This run uses the IHP SG13G2 PDK with a modified .lib file. The gates' delay, capacitance and power values were changed, so the results differ from those of the original IHP SG13G2. The other PDK files (.lef, .gds, wire RC) are unchanged.

## config.mk

```make
export PLATFORM = ihp-sg13g2
export DESIGN_NAME = return_stack
export DESIGN_NICKNAME = d
export VERILOG_FILES = /design/src/rtl/cpu_pkg.sv /design/src/rtl/stack_regfile.sv /design/src/rtl/return_stack.sv
export SDC_FILE = /design/constraint.sdc
export NUM_CORES = 1
export LEC_CHECK = 0
export BUFFER_PORTS_ARGS = -buffer_cell sg13g2_buf_2
export CAP_MARGIN = 10
export CORE_MARGIN = 24
export CORE_UTILIZATION = 55
export DETAILED_ROUTE_END_ITERATION = 16
export LIB_FILES = /design/modified/sg13g2_stdcell_typ_1p20V_25C.lib
export PLACE_DENSITY = 0.78
export SETUP_SLACK_MARGIN = 0.1
export SYNTH_ARGS = -nofsm -noshare
export SYNTH_HDL_FRONTEND = slang
export SYNTH_SLANG_ARGS = --single-unit
```

## constraint.sdc

```tcl
create_clock -name clk -period 3.3 [get_ports clk]
set_input_delay 0.33 -clock clk [delete_from_list [all_inputs] [get_ports clk]]
set_output_delay 0.33 -clock clk [all_outputs]
set_load 0.05 [all_outputs]
```

## src/rtl/cpu_pkg.sv

```systemverilog
// cpu_pkg: shared PC width, return-stack state encodings and flag bit positions
package cpu_pkg;
  localparam int PC_WIDTH = 9;
  localparam int FLAG_EMPTY = 0;
  localparam int FLAG_FULL = 1;
  localparam int FLAG_UNDERFLOW = 2;
  localparam int FLAG_OVERFLOW = 3;
  typedef enum logic [1:0] {
    S_EMPTY = 2'd0,
    S_PARTIAL = 2'd1,
    S_FULL = 2'd2
  } state_t;
endpackage

```

## src/rtl/stack_regfile.sv

```systemverilog
// stack_regfile: entry array below the top register, one write port, one registered read port with write bypass
module stack_regfile #(
  parameter int DW = 9,
  parameter int N = 15,
  parameter int AW = 4
) (
  input  logic          clk,
  input  logic          i_we,
  input  logic [AW-1:0] i_waddr,
  input  logic [DW-1:0] i_wdata,
  input  logic [AW-1:0] i_raddr,
  output logic [DW-1:0] o_rdata
);
  logic [DW-1:0] r_mem [N];
  always_ff @(posedge clk) begin
    if (i_we) r_mem[i_waddr] <= i_wdata;
    o_rdata <= (i_we && i_waddr == i_raddr) ? i_wdata : r_mem[i_raddr];
  end
endmodule

```

## src/rtl/return_stack.sv

```systemverilog
// return_stack: registered call/return address stack with top register, state FSM and sticky error flags
module return_stack
  import cpu_pkg::*;
#(
  parameter int DATA_WIDTH = PC_WIDTH,
  parameter int DEPTH = 16
) (
  input  logic                    clk,
  input  logic                    rst_n,
  input  logic                    in_push_en,
  input  logic                    in_pop_en,
  input  logic [DATA_WIDTH-1:0]   in_data,
  input  logic                    in_clear_errors,
  output logic [DATA_WIDTH-1:0]   out_top,
  output logic [3:0]              out_flags,
  output logic [$clog2(DEPTH):0]  out_count
);
  localparam int CW = $clog2(DEPTH) + 1;
  localparam int AW = $clog2(DEPTH);
  localparam logic [CW-1:0] MAX = CW'(DEPTH);
  state_t r_state, w_state_nx;
  logic [CW-1:0] r_count, w_count_nx;
  logic [DATA_WIDTH-1:0] r_top, w_top_nx, w_below;
  logic r_ovf, r_udf, w_push, w_pop, w_repl, w_ovf, w_udf, w_we;
  logic [AW-1:0] w_waddr, w_raddr;
  stack_regfile #(.DW(DATA_WIDTH), .N(DEPTH - 1), .AW(AW)) u_regfile (
    .clk(clk),
    .i_we(w_we),
    .i_waddr(w_waddr),
    .i_wdata(r_top),
    .i_raddr(w_raddr),
    .o_rdata(w_below)
  );
  always_comb begin
    w_push = in_push_en && (in_pop_en ? r_count == '0 : r_count != MAX);
    w_pop = in_pop_en && !in_push_en && r_count != '0;
    w_repl = in_push_en && in_pop_en && r_count != '0;
    w_ovf = in_push_en && !in_pop_en && r_count == MAX;
    w_udf = in_pop_en && r_count == '0;
    w_count_nx = w_push ? r_count + 1'b1 : w_pop ? r_count - 1'b1 : r_count;
    w_top_nx = (w_push || w_repl) ? in_data : w_pop ? (r_count == CW'(1) ? '0 : w_below) : r_top;
    w_state_nx = w_count_nx == '0 ? S_EMPTY : w_count_nx == MAX ? S_FULL : S_PARTIAL;
    w_we = rst_n && w_push && r_count != '0;
    w_waddr = AW'(r_count - 1'b1);
    w_raddr = w_count_nx > CW'(1) ? AW'(w_count_nx - CW'(2)) : '0;
  end
  always_ff @(posedge clk) begin
    if (!rst_n) begin
      r_state <= S_EMPTY;
      r_count <= '0;
      r_top <= '0;
      r_ovf <= 1'b0;
      r_udf <= 1'b0;
    end else begin
      r_state <= w_state_nx;
      r_count <= w_count_nx;
      r_top <= w_top_nx;
      r_ovf <= w_ovf || (r_ovf && !in_clear_errors);
      r_udf <= w_udf || (r_udf && !in_clear_errors);
    end
  end
  always_comb begin
    out_flags = '0;
    out_flags[FLAG_EMPTY] = r_state == S_EMPTY;
    out_flags[FLAG_FULL] = r_state == S_FULL;
    out_flags[FLAG_UNDERFLOW] = r_udf;
    out_flags[FLAG_OVERFLOW] = r_ovf;
  end
  assign out_top = r_top;
  assign out_count = r_count;
endmodule

```

## ihp-sg13g2_excerpts/config.mk

```make
# Excerpt of ihp-sg13g2/config.mk
# A value set with ?= is a default, which the design's own settings replace.
export DONT_USE_CELLS += \
sg13g2_lgcp_1 \
sg13g2_sighold \
sg13g2_slgcp_1 \
sg13g2_dfrbp_2
export IO_PLACER_V ?= Metal2
export IO_PLACER_H ?= Metal3
export CORE_MARGIN ?= 17.5
export PLACE_DENSITY ?= 0.65
export MIN_ROUTING_LAYER    ?= Metal2
export MAX_ROUTING_LAYER    ?= Metal5
```

## ihp-sg13g2_excerpts/tech.lef

```lef
# Excerpt of ihp-sg13g2/lef/sg13g2_tech.lef
LAYER Metal2
  TYPE ROUTING ;
  DIRECTION VERTICAL ;
  PITCH 0.48 ;
  WIDTH 0.20 ;
END Metal2
LAYER Metal3
  TYPE ROUTING ;
  DIRECTION HORIZONTAL ;
  PITCH 0.42 ;
  WIDTH 0.20 ;
END Metal3
LAYER Metal4
  TYPE ROUTING ;
  DIRECTION VERTICAL ;
  PITCH 0.48 ;
  WIDTH 0.20 ;
END Metal4
LAYER Metal5
  TYPE ROUTING ;
  DIRECTION HORIZONTAL ;
  PITCH 0.42 ;
  WIDTH 0.20 ;
END Metal5
# Excerpt of ihp-sg13g2/lef/sg13g2_stdcell.lef
SITE CoreSite
  CLASS CORE ;
  SIZE 0.48 BY 3.78 ;
END CoreSite
```

## ihp-sg13g2_excerpts/setRC.tcl

```tcl
# Excerpt of ihp-sg13g2/setRC.tcl
# kohm/um and pF/um, for estimates until the routed wires are extracted.
set_layer_rc -layer Metal2 -resistance 2.53519E-03 -capacitance 1.69121E-04
set_layer_rc -layer Metal3 -resistance 1.54329E-03 -capacitance 1.82832E-04
set_layer_rc -layer Metal4 -resistance 6.31424E-04 -capacitance 1.66454E-04
set_layer_rc -layer Metal5 -resistance 6.84051E-04 -capacitance 8.57431E-05
set_wire_rc -signal -resistance 2.07259E-03 -capacitance 1.73072E-04
set_wire_rc -clock -resistance 2.48603E-03 -capacitance 1.44812E-04
```

## ihp-sg13g2_excerpts/modified/cells.lib

```liberty
/* modified .lib: these are not the original PDK's values */
/* Excerpt of the modified library that the flow read. Cells: for some kinds of gate, the type with
   the most total area after synthesis. It also covers part of the worst setup path after layout.
   Delay tables are given for some arcs of that path, cut to the rows and columns near its slews and
   loads. Of an arc's conditions, only those that set its delay on the path are kept. Further tables
   are examples, with their first few index points only. Other cells, attributes and tables are
   omitted. */
/* /design/modified/sg13g2_stdcell_typ_1p20V_25C.lib (modified) */
library (sg13g2_stdcell_typ_1p20V_25C) {
  delay_model : table_lookup;
  capacitive_load_unit (1,pf);
  leakage_power_unit : "1pW";
  time_unit : "1ns";
  voltage_unit : "1V";
  nom_voltage : 1.2;
  power_lut_template (POWER_7x7ds1) {
    variable_1 : input_transition_time;
    variable_2 : total_output_net_capacitance;
  }
  lu_table_template (TIMING_DELAY_7x7ds1) {
    variable_1 : input_net_transition;
    variable_2 : total_output_net_capacitance;
  }
  power_lut_template (passive_POWER_7x1ds1) {
    variable_1 : input_transition_time;
  }
  cell (sg13g2_a221oi_1) {
    area : 14.5152;
    cell_leakage_power : 232.048;
    pin (Y) {
      direction : "output";
      function : "!((A1*A2)+(B1*B2)+C1)";
      timing () {
        related_pin : "A2";
        timing_sense : negative_unate;
        timing_type : combinational;
        when : "(A1 * B1 * !B2 * !C1)";
        cell_rise (TIMING_DELAY_7x7ds1) {
          index_1 ("0.0186, 0.0966");
          index_2 ("0.001, 0.0234");
          values ( \
            "0.123366, 0.33101", \
            "0.154844, 0.363795" \
          );
        }
      }
      internal_power () {
        related_pin : "C1";
        rise_power (POWER_7x7ds1) {
          index_1 ("0.0186, 0.0966, 0.174");
          index_2 ("0.001, 0.0234");
          values ( \
            "0.00280761, 0.00304301", \
            "0.00269967, 0.00286297", \
            "0.00280107, 0.0028667" \
          );
        }
      }
    }
    pin (A1) {
      direction : "input";
      capacitance : 0.00284789;
    }
    pin (A2) {
      direction : "input";
      capacitance : 0.00288237;
    }
    pin (B1) {
      direction : "input";
      capacitance : 0.00280755;
    }
    pin (B2) {
      direction : "input";
      capacitance : 0.00289977;
    }
    pin (C1) {
      direction : "input";
      capacitance : 0.00274166;
    }
  }
  cell (sg13g2_and2_1) {
    area : 9.072;
    cell_leakage_power : 137.61;
    pin (X) {
      direction : "output";
      function : "(A*B)";
      timing () {
        related_pin : "A";
        timing_sense : positive_unate;
        timing_type : combinational;
        cell_rise (TIMING_DELAY_7x7ds1) {
          index_1 ("0.0186, 0.0966, 0.174");
          index_2 ("0.001, 0.0234");
          values ( \
            "0.0550269, 0.112118", \
            "0.0817444, 0.139643", \
            "0.0992771, 0.157862" \
          );
        }
      }
    }
    pin (A) {
      direction : "input";
      capacitance : 0.00284767;
    }
    pin (B) {
      direction : "input";
      capacitance : 0.00284045;
    }
  }
  cell (sg13g2_buf_1) {
    area : 7.2576;
    cell_leakage_power : 153.341;
    pin (X) {
      direction : "output";
      function : "A";
      timing () {
        related_pin : "A";
        timing_sense : positive_unate;
        timing_type : combinational;
        cell_rise (TIMING_DELAY_7x7ds1) {
          index_1 ("0.174, 0.3294, 0.6408");
          index_2 ("0.001, 0.0234, 0.039");
          values ( \
            "0.127659, 0.210058, 0.263642", \
            "0.163477, 0.249326, 0.302809", \
            "0.211629, 0.30628, 0.359304" \
          );
        }
      }
    }
    pin (A) {
      direction : "input";
      capacitance : 0.00258026;
    }
  }
  cell (sg13g2_dfrbpq_1) {
    area : 48.9888;
    cell_leakage_power : 663.671;
    pin (Q) {
      direction : "output";
      function : "IQ";
      timing () {
        related_pin : "CLK";
        timing_sense : non_unate;
        timing_type : rising_edge;
        cell_fall (TIMING_DELAY_7x7ds1) {
          index_1 ("0.0186, 0.0966");
          index_2 ("0.0234, 0.039");
          values ( \
            "0.215392, 0.251043", \
            "0.254259, 0.290051" \
          );
        }
      }
    }
    pin (CLK) {
      direction : "input";
      capacitance : 0.00274198;
      internal_power () {
        rise_power (passive_POWER_7x1ds1) {
          index_1 ("0.0186, 0.0966");
          values ( \
            "0.0127038, 0.0122596" \
          );
        }
      }
    }
    pin (D) {
      direction : "input";
      capacitance : 0.00140542;
    }
    pin (RESET_B) {
      direction : "input";
      capacitance : 0.00503579;
    }
    ff (IQ,IQN) {
      clear : "RESET_B'";
      clocked_on : "CLK";
      next_state : "D";
    }
  }
  cell (sg13g2_inv_1) {
    area : 5.4432;
    cell_leakage_power : 70.5636;
    pin (Y) {
      direction : "output";
      function : "!(A)";
      timing () {
        related_pin : "A";
        timing_sense : negative_unate;
        timing_type : combinational;
        cell_rise (TIMING_DELAY_7x7ds1) {
          index_1 ("0.0186, 0.0966, 0.174");
          index_2 ("0.001, 0.0234, 0.039");
          values ( \
            "0.0213873, 0.0882928, 0.133262", \
            "0.0414267, 0.132474, 0.179236", \
            "0.0514377, 0.167471, 0.219686" \
          );
        }
      }
    }
    pin (A) {
      direction : "input";
      capacitance : 0.00249468;
    }
  }
  cell (sg13g2_mux2_1) {
    area : 18.144;
    cell_leakage_power : 310.387;
    pin (X) {
      direction : "output";
      function : "(!S*A0)+(S*A1)";
      timing () {
        related_pin : "A0";
        timing_sense : positive_unate;
        timing_type : combinational;
        cell_rise (TIMING_DELAY_7x7ds1) {
          index_1 ("0.0186, 0.0966, 0.174");
          index_2 ("0.001, 0.0234");
          values ( \
            "0.0699862, 0.132546", \
            "0.101446, 0.1643", \
            "0.122854, 0.1865" \
          );
        }
      }
      internal_power () {
        related_pin : "S";
        rise_power (POWER_7x7ds1) {
          index_1 ("0.0186, 0.0966");
          index_2 ("0.001, 0.0234, 0.039");
          values ( \
            "0.0108921, 0.0113488, 0.0113818", \
            "0.0107825, 0.0112161, 0.0112862" \
          );
        }
      }
    }
    pin (A0) {
      direction : "input";
      capacitance : 0.00325324;
    }
    pin (A1) {
      direction : "input";
      capacitance : 0.00337499;
    }
    pin (S) {
      direction : "input";
      capacitance : 0.00590886;
    }
  }
  cell (sg13g2_nand2_1) {
    area : 7.2576;
    cell_leakage_power : 75.5584;
    pin (Y) {
      direction : "output";
      function : "!(A*B)";
      timing () {
        related_pin : "A";
        timing_sense : negative_unate;
        timing_type : combinational;
        cell_rise (TIMING_DELAY_7x7ds1) {
          index_1 ("0.0186, 0.0966, 0.174");
          index_2 ("0.001, 0.0234, 0.039");
          values ( \
            "0.0288519, 0.110313, 0.165222", \
            "0.0555061, 0.164482, 0.22135", \
            "0.0688077, 0.207401, 0.271061" \
          );
        }
      }
    }
    pin (A) {
      direction : "input";
      capacitance : 0.00253962;
    }
    pin (B) {
      direction : "input";
      capacitance : 0.00262075;
    }
  }
  cell (sg13g2_nor2_1) {
    area : 7.2576;
    cell_leakage_power : 92.8743;
    pin (Y) {
      direction : "output";
      function : "!(A+B)";
    }
    pin (A) {
      direction : "input";
      capacitance : 0.00282783;
    }
    pin (B) {
      direction : "input";
      capacitance : 0.00271473;
    }
  }
  cell (sg13g2_nor3_2) {
    area : 16.3296;
    pin (Y) {
      direction : "output";
      function : "!(A+B+C)";
      timing () {
        related_pin : "B";
        timing_sense : negative_unate;
        timing_type : combinational;
        cell_fall (TIMING_DELAY_7x7ds1) {
          index_1 ("0.174, 0.3294, 0.6408");
          index_2 ("0.001, 0.0468");
          values ( \
            "0.0823969, 0.195652", \
            "0.106714, 0.26108", \
            "0.138534, 0.356877" \
          );
        }
      }
    }
    pin (A) {
      direction : "input";
      capacitance : 0.00535651;
    }
    pin (B) {
      direction : "input";
      capacitance : 0.00534917;
    }
    pin (C) {
      direction : "input";
      capacitance : 0.00518182;
    }
  }
  cell (sg13g2_o21ai_1) {
    area : 9.072;
    cell_leakage_power : 186.161;
    pin (Y) {
      direction : "output";
      function : "!((A1+A2)*B1)";
      timing () {
        related_pin : "B1";
        timing_sense : negative_unate;
        timing_type : combinational;
        when : "(!A1 * A2)";
        cell_rise (TIMING_DELAY_7x7ds1) {
          index_1 ("0.0186, 0.0966, 0.174");
          index_2 ("0.001, 0.0234");
          values ( \
            "0.0385306, 0.152679", \
            "0.0734882, 0.216466", \
            "0.0918931, 0.269672" \
          );
        }
      }
    }
    pin (A1) {
      direction : "input";
      capacitance : 0.00424815;
    }
    pin (A2) {
      direction : "input";
      capacitance : 0.00420916;
    }
    pin (B1) {
      direction : "input";
      capacitance : 0.00404413;
    }
  }
  cell (sg13g2_or2_1) {
    area : 9.072;
    cell_leakage_power : 175.789;
    pin (X) {
      direction : "output";
      function : "(A+B)";
      timing () {
        related_pin : "A";
        timing_sense : positive_unate;
        timing_type : combinational;
        cell_fall (TIMING_DELAY_7x7ds1) {
          index_1 ("0.0966, 0.174");
          index_2 ("0.0234, 0.039");
          values ( \
            "0.271959, 0.324246", \
            "0.304135, 0.356823" \
          );
        }
      }
    }
    pin (A) {
      direction : "input";
      capacitance : 0.00209844;
    }
    pin (B) {
      direction : "input";
      capacitance : 0.00195255;
    }
  }
  cell (sg13g2_tiehi) {
    area : 7.2576;
    cell_leakage_power : 99.8737;
    pin (L_HI) {
      direction : "output";
      function : "1";
    }
  }
  cell (sg13g2_xnor2_1) {
    area : 14.5152;
    cell_leakage_power : 169.447;
    pin (Y) {
      direction : "output";
      function : "!(A^B)";
      timing () {
        related_pin : "A";
        timing_sense : non_unate;
        timing_type : combinational;
        cell_rise (TIMING_DELAY_7x7ds1) {
          index_1 ("0.0186, 0.0966");
          index_2 ("0.001, 0.0234, 0.039");
          values ( \
            "0.0647314, 0.221834, 0.328853", \
            "0.097506, 0.260114, 0.367566" \
          );
        }
      }
    }
    pin (A) {
      direction : "input";
      capacitance : 0.00573423;
    }
    pin (B) {
      direction : "input";
      capacitance : 0.00519008;
    }
  }
}
```

# results with the modified .lib
-- The excerpt's cells in the synthesized netlist
- instances and area (cell type ; number ; total area (µm²)):
    dfrbpq_1 ; 162 ; 7936.2
    mux2_1 ; 102 ; 1850.7
    a221oi_1 ; 57 ; 827.4
    o21ai_1 ; 72 ; 653.2
    nand2_1 ; 63 ; 457.2
    buf_1 ; 54 ; 391.9
    inv_1 ; 53 ; 288.5
    nor2_1 ; 32 ; 232.2
    and2_1 ; 18 ; 163.3
    or2_1 ; 15 ; 136.1
    nor3_2 ; 4 ; 65.3
    xnor2_1 ; 2 ; 29.0
    tiehi ; 1 ; 7.3
    types not in the excerpt (22) ; 135 ; 1438.4
    all cells ; 770 ; 14476.7

-- Cell delays on the worst setup path of the routed design
Extracted parasitics: loads include the wires, and delays are computed at the effective capacitance, not at the whole load.
- path type: register to register
- launch clock arrival: 0.4950 ns
- arc by arc (cell type ; arc ; transitions ; wire delay to the input (ns) ; input slew (ns) ; output load (pF) ; cell delay (ns)):
    dfrbpq_1 ; CLK -> Q ; rise -> fall ; 0.0000 ; 0.0310 ; 0.0366 ; 0.2512
    nor3_2 ; A -> Y ; fall -> rise ; 0.0006 ; 0.1210 ; 0.0196 ; 0.2230
    nor3_2 ; B -> Y ; rise -> fall ; 0.0002 ; 0.1878 ; 0.0172 ; 0.1259
    or4_1 ; A -> X ; fall -> fall ; 0.0001 ; 0.0818 ; 0.0239 ; 0.4286
    or2_1 ; A -> X ; fall -> fall ; 0.0003 ; 0.1527 ; 0.0290 ; 0.3137
    o21ai_1 ; B1 -> Y ; fall -> rise ; 0.0007 ; 0.1490 ; 0.0213 ; 0.2366
    buf_1 ; A -> X ; rise -> rise ; 0.0003 ; 0.3523 ; 0.0371 ; 0.2997
    buf_1 ; A -> X ; rise -> rise ; 0.0013 ; 0.1940 ; 0.0204 ; 0.2039
    a21oi_1 ; A2 -> Y ; rise -> fall ; 0.0004 ; 0.1139 ; 0.0046 ; 0.0976
    a221oi_1 ; A2 -> Y ; fall -> rise ; 0.0000 ; 0.0641 ; 0.0050 ; 0.1793
    a221oi_1 ; C1 -> Y ; rise -> fall ; 0.0000 ; 0.1400 ; 0.0041 ; 0.0722
- arrival: 2.9307 ns
- data required time: 3.6495 ns
- path slack: 0.7188 ns

# results with the modified .lib
==> impl_metrics.csv <==
group,metric,value,unit
run_status,status,"finished, violations left",
run_status,violations,"max-fanout violations",
floorplan,dieArea,44200,µm²
flow_run,max-cap-violations,0,
worst_setup_path,crit_arrival,2.93,ns
logic_synthesis,ys_ff_latch,162,
global_route,grt_max_degree,17,
floorplan,initial_core_util,56.2,%
routing,wirelength,28.6,mm
clocking,cts_resized,0,
global_route,grt_pass1_vias,6382,
clocking,postCtsSetupBuffers,0,
worst_setup_path,worstPathCellList,"nor3_2, nor3_2, or4_1, or2_1, o21ai_1, buf_1, buf_1, a21oi_1, a221oi_1, a221oi_1",
power_and_ir_drop,worst_ir_drop_vdd,4.35,mV
floorplan,fp.dieH,210,µm
clocking,cts_buffers,49,
clocking,cts_tree,"built",
logic_synthesis,netlist_instances,770,
global_route,grt_overflow,0,
worst_setup_path,worst-path-buf-inv,2,
worst_setup_path,crit_fanout,8,
floorplan,fp.dieW,210,µm
logic_synthesis,yosysUniqueCellTypes,35,
logic_synthesis,yosysTopAreaCell,"dfrbpq_1",
sta,finalCriticalPeriod,2.58,ns
power_and_ir_drop,power.total,5.26,mW
min_path,hold_path_class,"in2reg",
routing,viasPerCell,6.18,
sta,drv_fanout,1,
clocking,clk_pin_slew_worst_paths,0.03,ns
cells_and_area,final_net_count,1038,
routing,ant_nets,0,
cells_and_area,drive_gt1_share,9.18,%
global_route,grt_usage,8.65,%
routing,vias,6326,
logic_synthesis,ys_warn_count,1,
sta,rsz0062_at_grt,"no",
sta,relSlewSlack,75.8,%
logic_synthesis,netlist_area,14500,µm²
routing,drt_first_pass_iters,5,
power_and_ir_drop,power.density,303,nW/µm²
routing,first_iter_violations,542,
power_and_ir_drop,leakagePower,1020,nW
cells_and_area,antenna_cells,0,
place,portBuffers,31,
logic_synthesis,avgSynthCellArea,18.8,µm²
clocking,htreeDepth,5,
place,globalplace.congestion,0.506,
logic_synthesis,synth_area_leaders,"dfrbpq_1 (55%), mux2_1 (13%), a221oi_1 (5.7%)",
sta,setup_tns,0,ns
clocking,numClockSinks,162,
clocking,clock_latency,0.50,ns
sta,worstMarginPinSlew,0.608,ns
logic_synthesis,synthFlopType,"dfrbpq_1",
sta,setup_viol,0,
sta,min_period_over_period,78.2,%
logic_synthesis,netlist.area_leader.share,54.8,%
worst_setup_path,worst-setup-path-type,"reg2reg",
worst_setup_path,max_stage_delay,0.43,ns
sta,max_freq,0.387,GHz
worst_setup_path,critPathSlowestCell,"or4_1",
place,dp_hpwl,21.4,mm
sta,clock_skew,0.00932,ns
floorplan,rows,42,
floorplan,io_pins,32,
routing,drc,0,
clocking,cts-root-buf,"buf_8",
logic_synthesis,synth-seq-area-share,54.8,%
cells_and_area,area_growth,20.1,%
sta,drv_slew,0,
clocking,cts_hold_buf,0,
floorplan,core_area,25800,µm²
worst_setup_path,crit_path_end_kind,"register",
sta,hold_violations,0,
floorplan,tapCellCount,0,
routing,wire_per_inst,27.9,µm
cells_and_area,fillers,1149,
clocking,cts_buffer_depth,3,
global_route,antenna_found_initial,0,
worst_setup_path,required,3.65,ns
worst_setup_path,cpLargestDelayFamily,"simple AND/OR/NAND/NOR gates",
worst_setup_path,start_kind,"register",
global_route,grt_pass1_wl,44.2,mm
cells by family after synthesis:
| kind of cell | after synthesis | share of synthesized area [%] |
|---|---|---|
| AO/OA/AOI/OAI | 179 | 13.6 |
| XOR/XNOR | 3 | 0.301 |
| buffers and inverters | 128 | 6.81 |
| flip-flops | 162 | 54.8 |
| multiplexers | 102 | 12.8 |
| other | 1 | 0.0501 |
| AND/OR/NAND/NOR | 195 | 11.6 |
through the flow:
step / cells / instance area (µm²) / utilization (%) / setup WS [ns] / hold WS [ns]
global placement: 973 / 15900 / 61.6 / 0.717 / 0.304
detailed placement: 973 / 15900 / 61.6 / 0.621 / 0.303
global route: 1024 / 17400 / 67.5 / 0.484 / 0.0476
floorplan: 931 / 15600 / - / 0.918 / 0.293
CTS: 1024 / 17400 / 67.5 / 0.781 / 0.0502
finish: 1024 / 17400 / 67.5 / 0.719 / 0.0656
synth_stat cells (3+ instances only):
| master | n |
|---|---|
| buf_2 | 10 |
| buf_8 | 6 |
| a21o_1 | 3 |
| or2_1 | 15 |
| buf_1 | 54 |
| nand2b_1 | 14 |
| nor3_1 | 21 |
| a21oi_1 | 36 |
| nand2_1 | 63 |
| o21ai_1 | 72 |
| buf_4 | 5 |
| nor2_1 | 32 |
| a22oi_1 | 10 |
| nand4_1 | 11 |
| nand3_1 | 3 |
| dfrbpq_1 | 162 |
| inv_1 | 53 |
| nor3_2 | 4 |
| mux2_1 | 102 |
| and2_1 | 18 |
| a221oi_1 | 57 |
cells in the final DEF, fill, tap and decap left out, types with 3 or more instances in the layout:
cell type  count
dfrbpq_1     162
nor3_2         4
buf_1         84
nand2_1       63
a21oi_1       36
nor3_1        21
a22oi_1       10
nand3_1        3
or2_1         15
a21o_1         3
nor2_1        32
inv_1         53
nand2b_1      14
buf_2         35
nand4_1       11
a221oi_1      57
mux2_1       102
and2_1        18
o21ai_1       72
buf_8         33
tiehi        162
buf_16        16
metal layers:
layer / GRT usage, % / up-vias / wire length, µm
Metal1: - / 3192 / -
Metal3: 14.0 / 255 / 12700
Metal2: 21.3 / 2870 / 14300
Metal4: 0.0985 / 9 / 1540
Metal5: 0 / - / 75
power by group:
| group | internal (mW) | switching [mW] |
|---|---|---|
| clock | 1.08 | 0.678 |
| combinational | 0.0922 | 0.208 |
| sequential | 3.17 | 0.0311 |
path summary, 6_finish.rpt:
| check | start | end | slack (ns) | cells after the start |
|---|---|---|---|---|
| worst min-delay path | rst_n | out_count[3] | 0.07 | 2 |
| worst min register to register | u_regfile.r_mem[10][8] | u_regfile.r_mem[10][8] | 0.31 | 1 |
| worst max-delay path | out_count[2] | u_regfile.o_rdata[4] | 0.72 | 10 |
| worst max register to register | out_count[2] | u_regfile.o_rdata[4] | 0.72 | 10 |
registers in the layout, indices dropped and copies added, names as in the netlist:
signal	cells
r_udf	1
u_regfile.o_rdata	9
out_top	9
out_count	5
r_state	2
r_ovf	1
u_regfile.r_mem	135
layout make-up:
class                      count  area [µm²]  share of cell area, %
clock buffer                  51        1520                   8.76
sequential                   162        7940                   45.7
inverter                      53         288                   1.66
tie                          162        1180                   6.76
timing repair buffer         117         909                   5.23
multi-input combinational    479        5550                   31.9
Power figures use the tool's default switching activity.
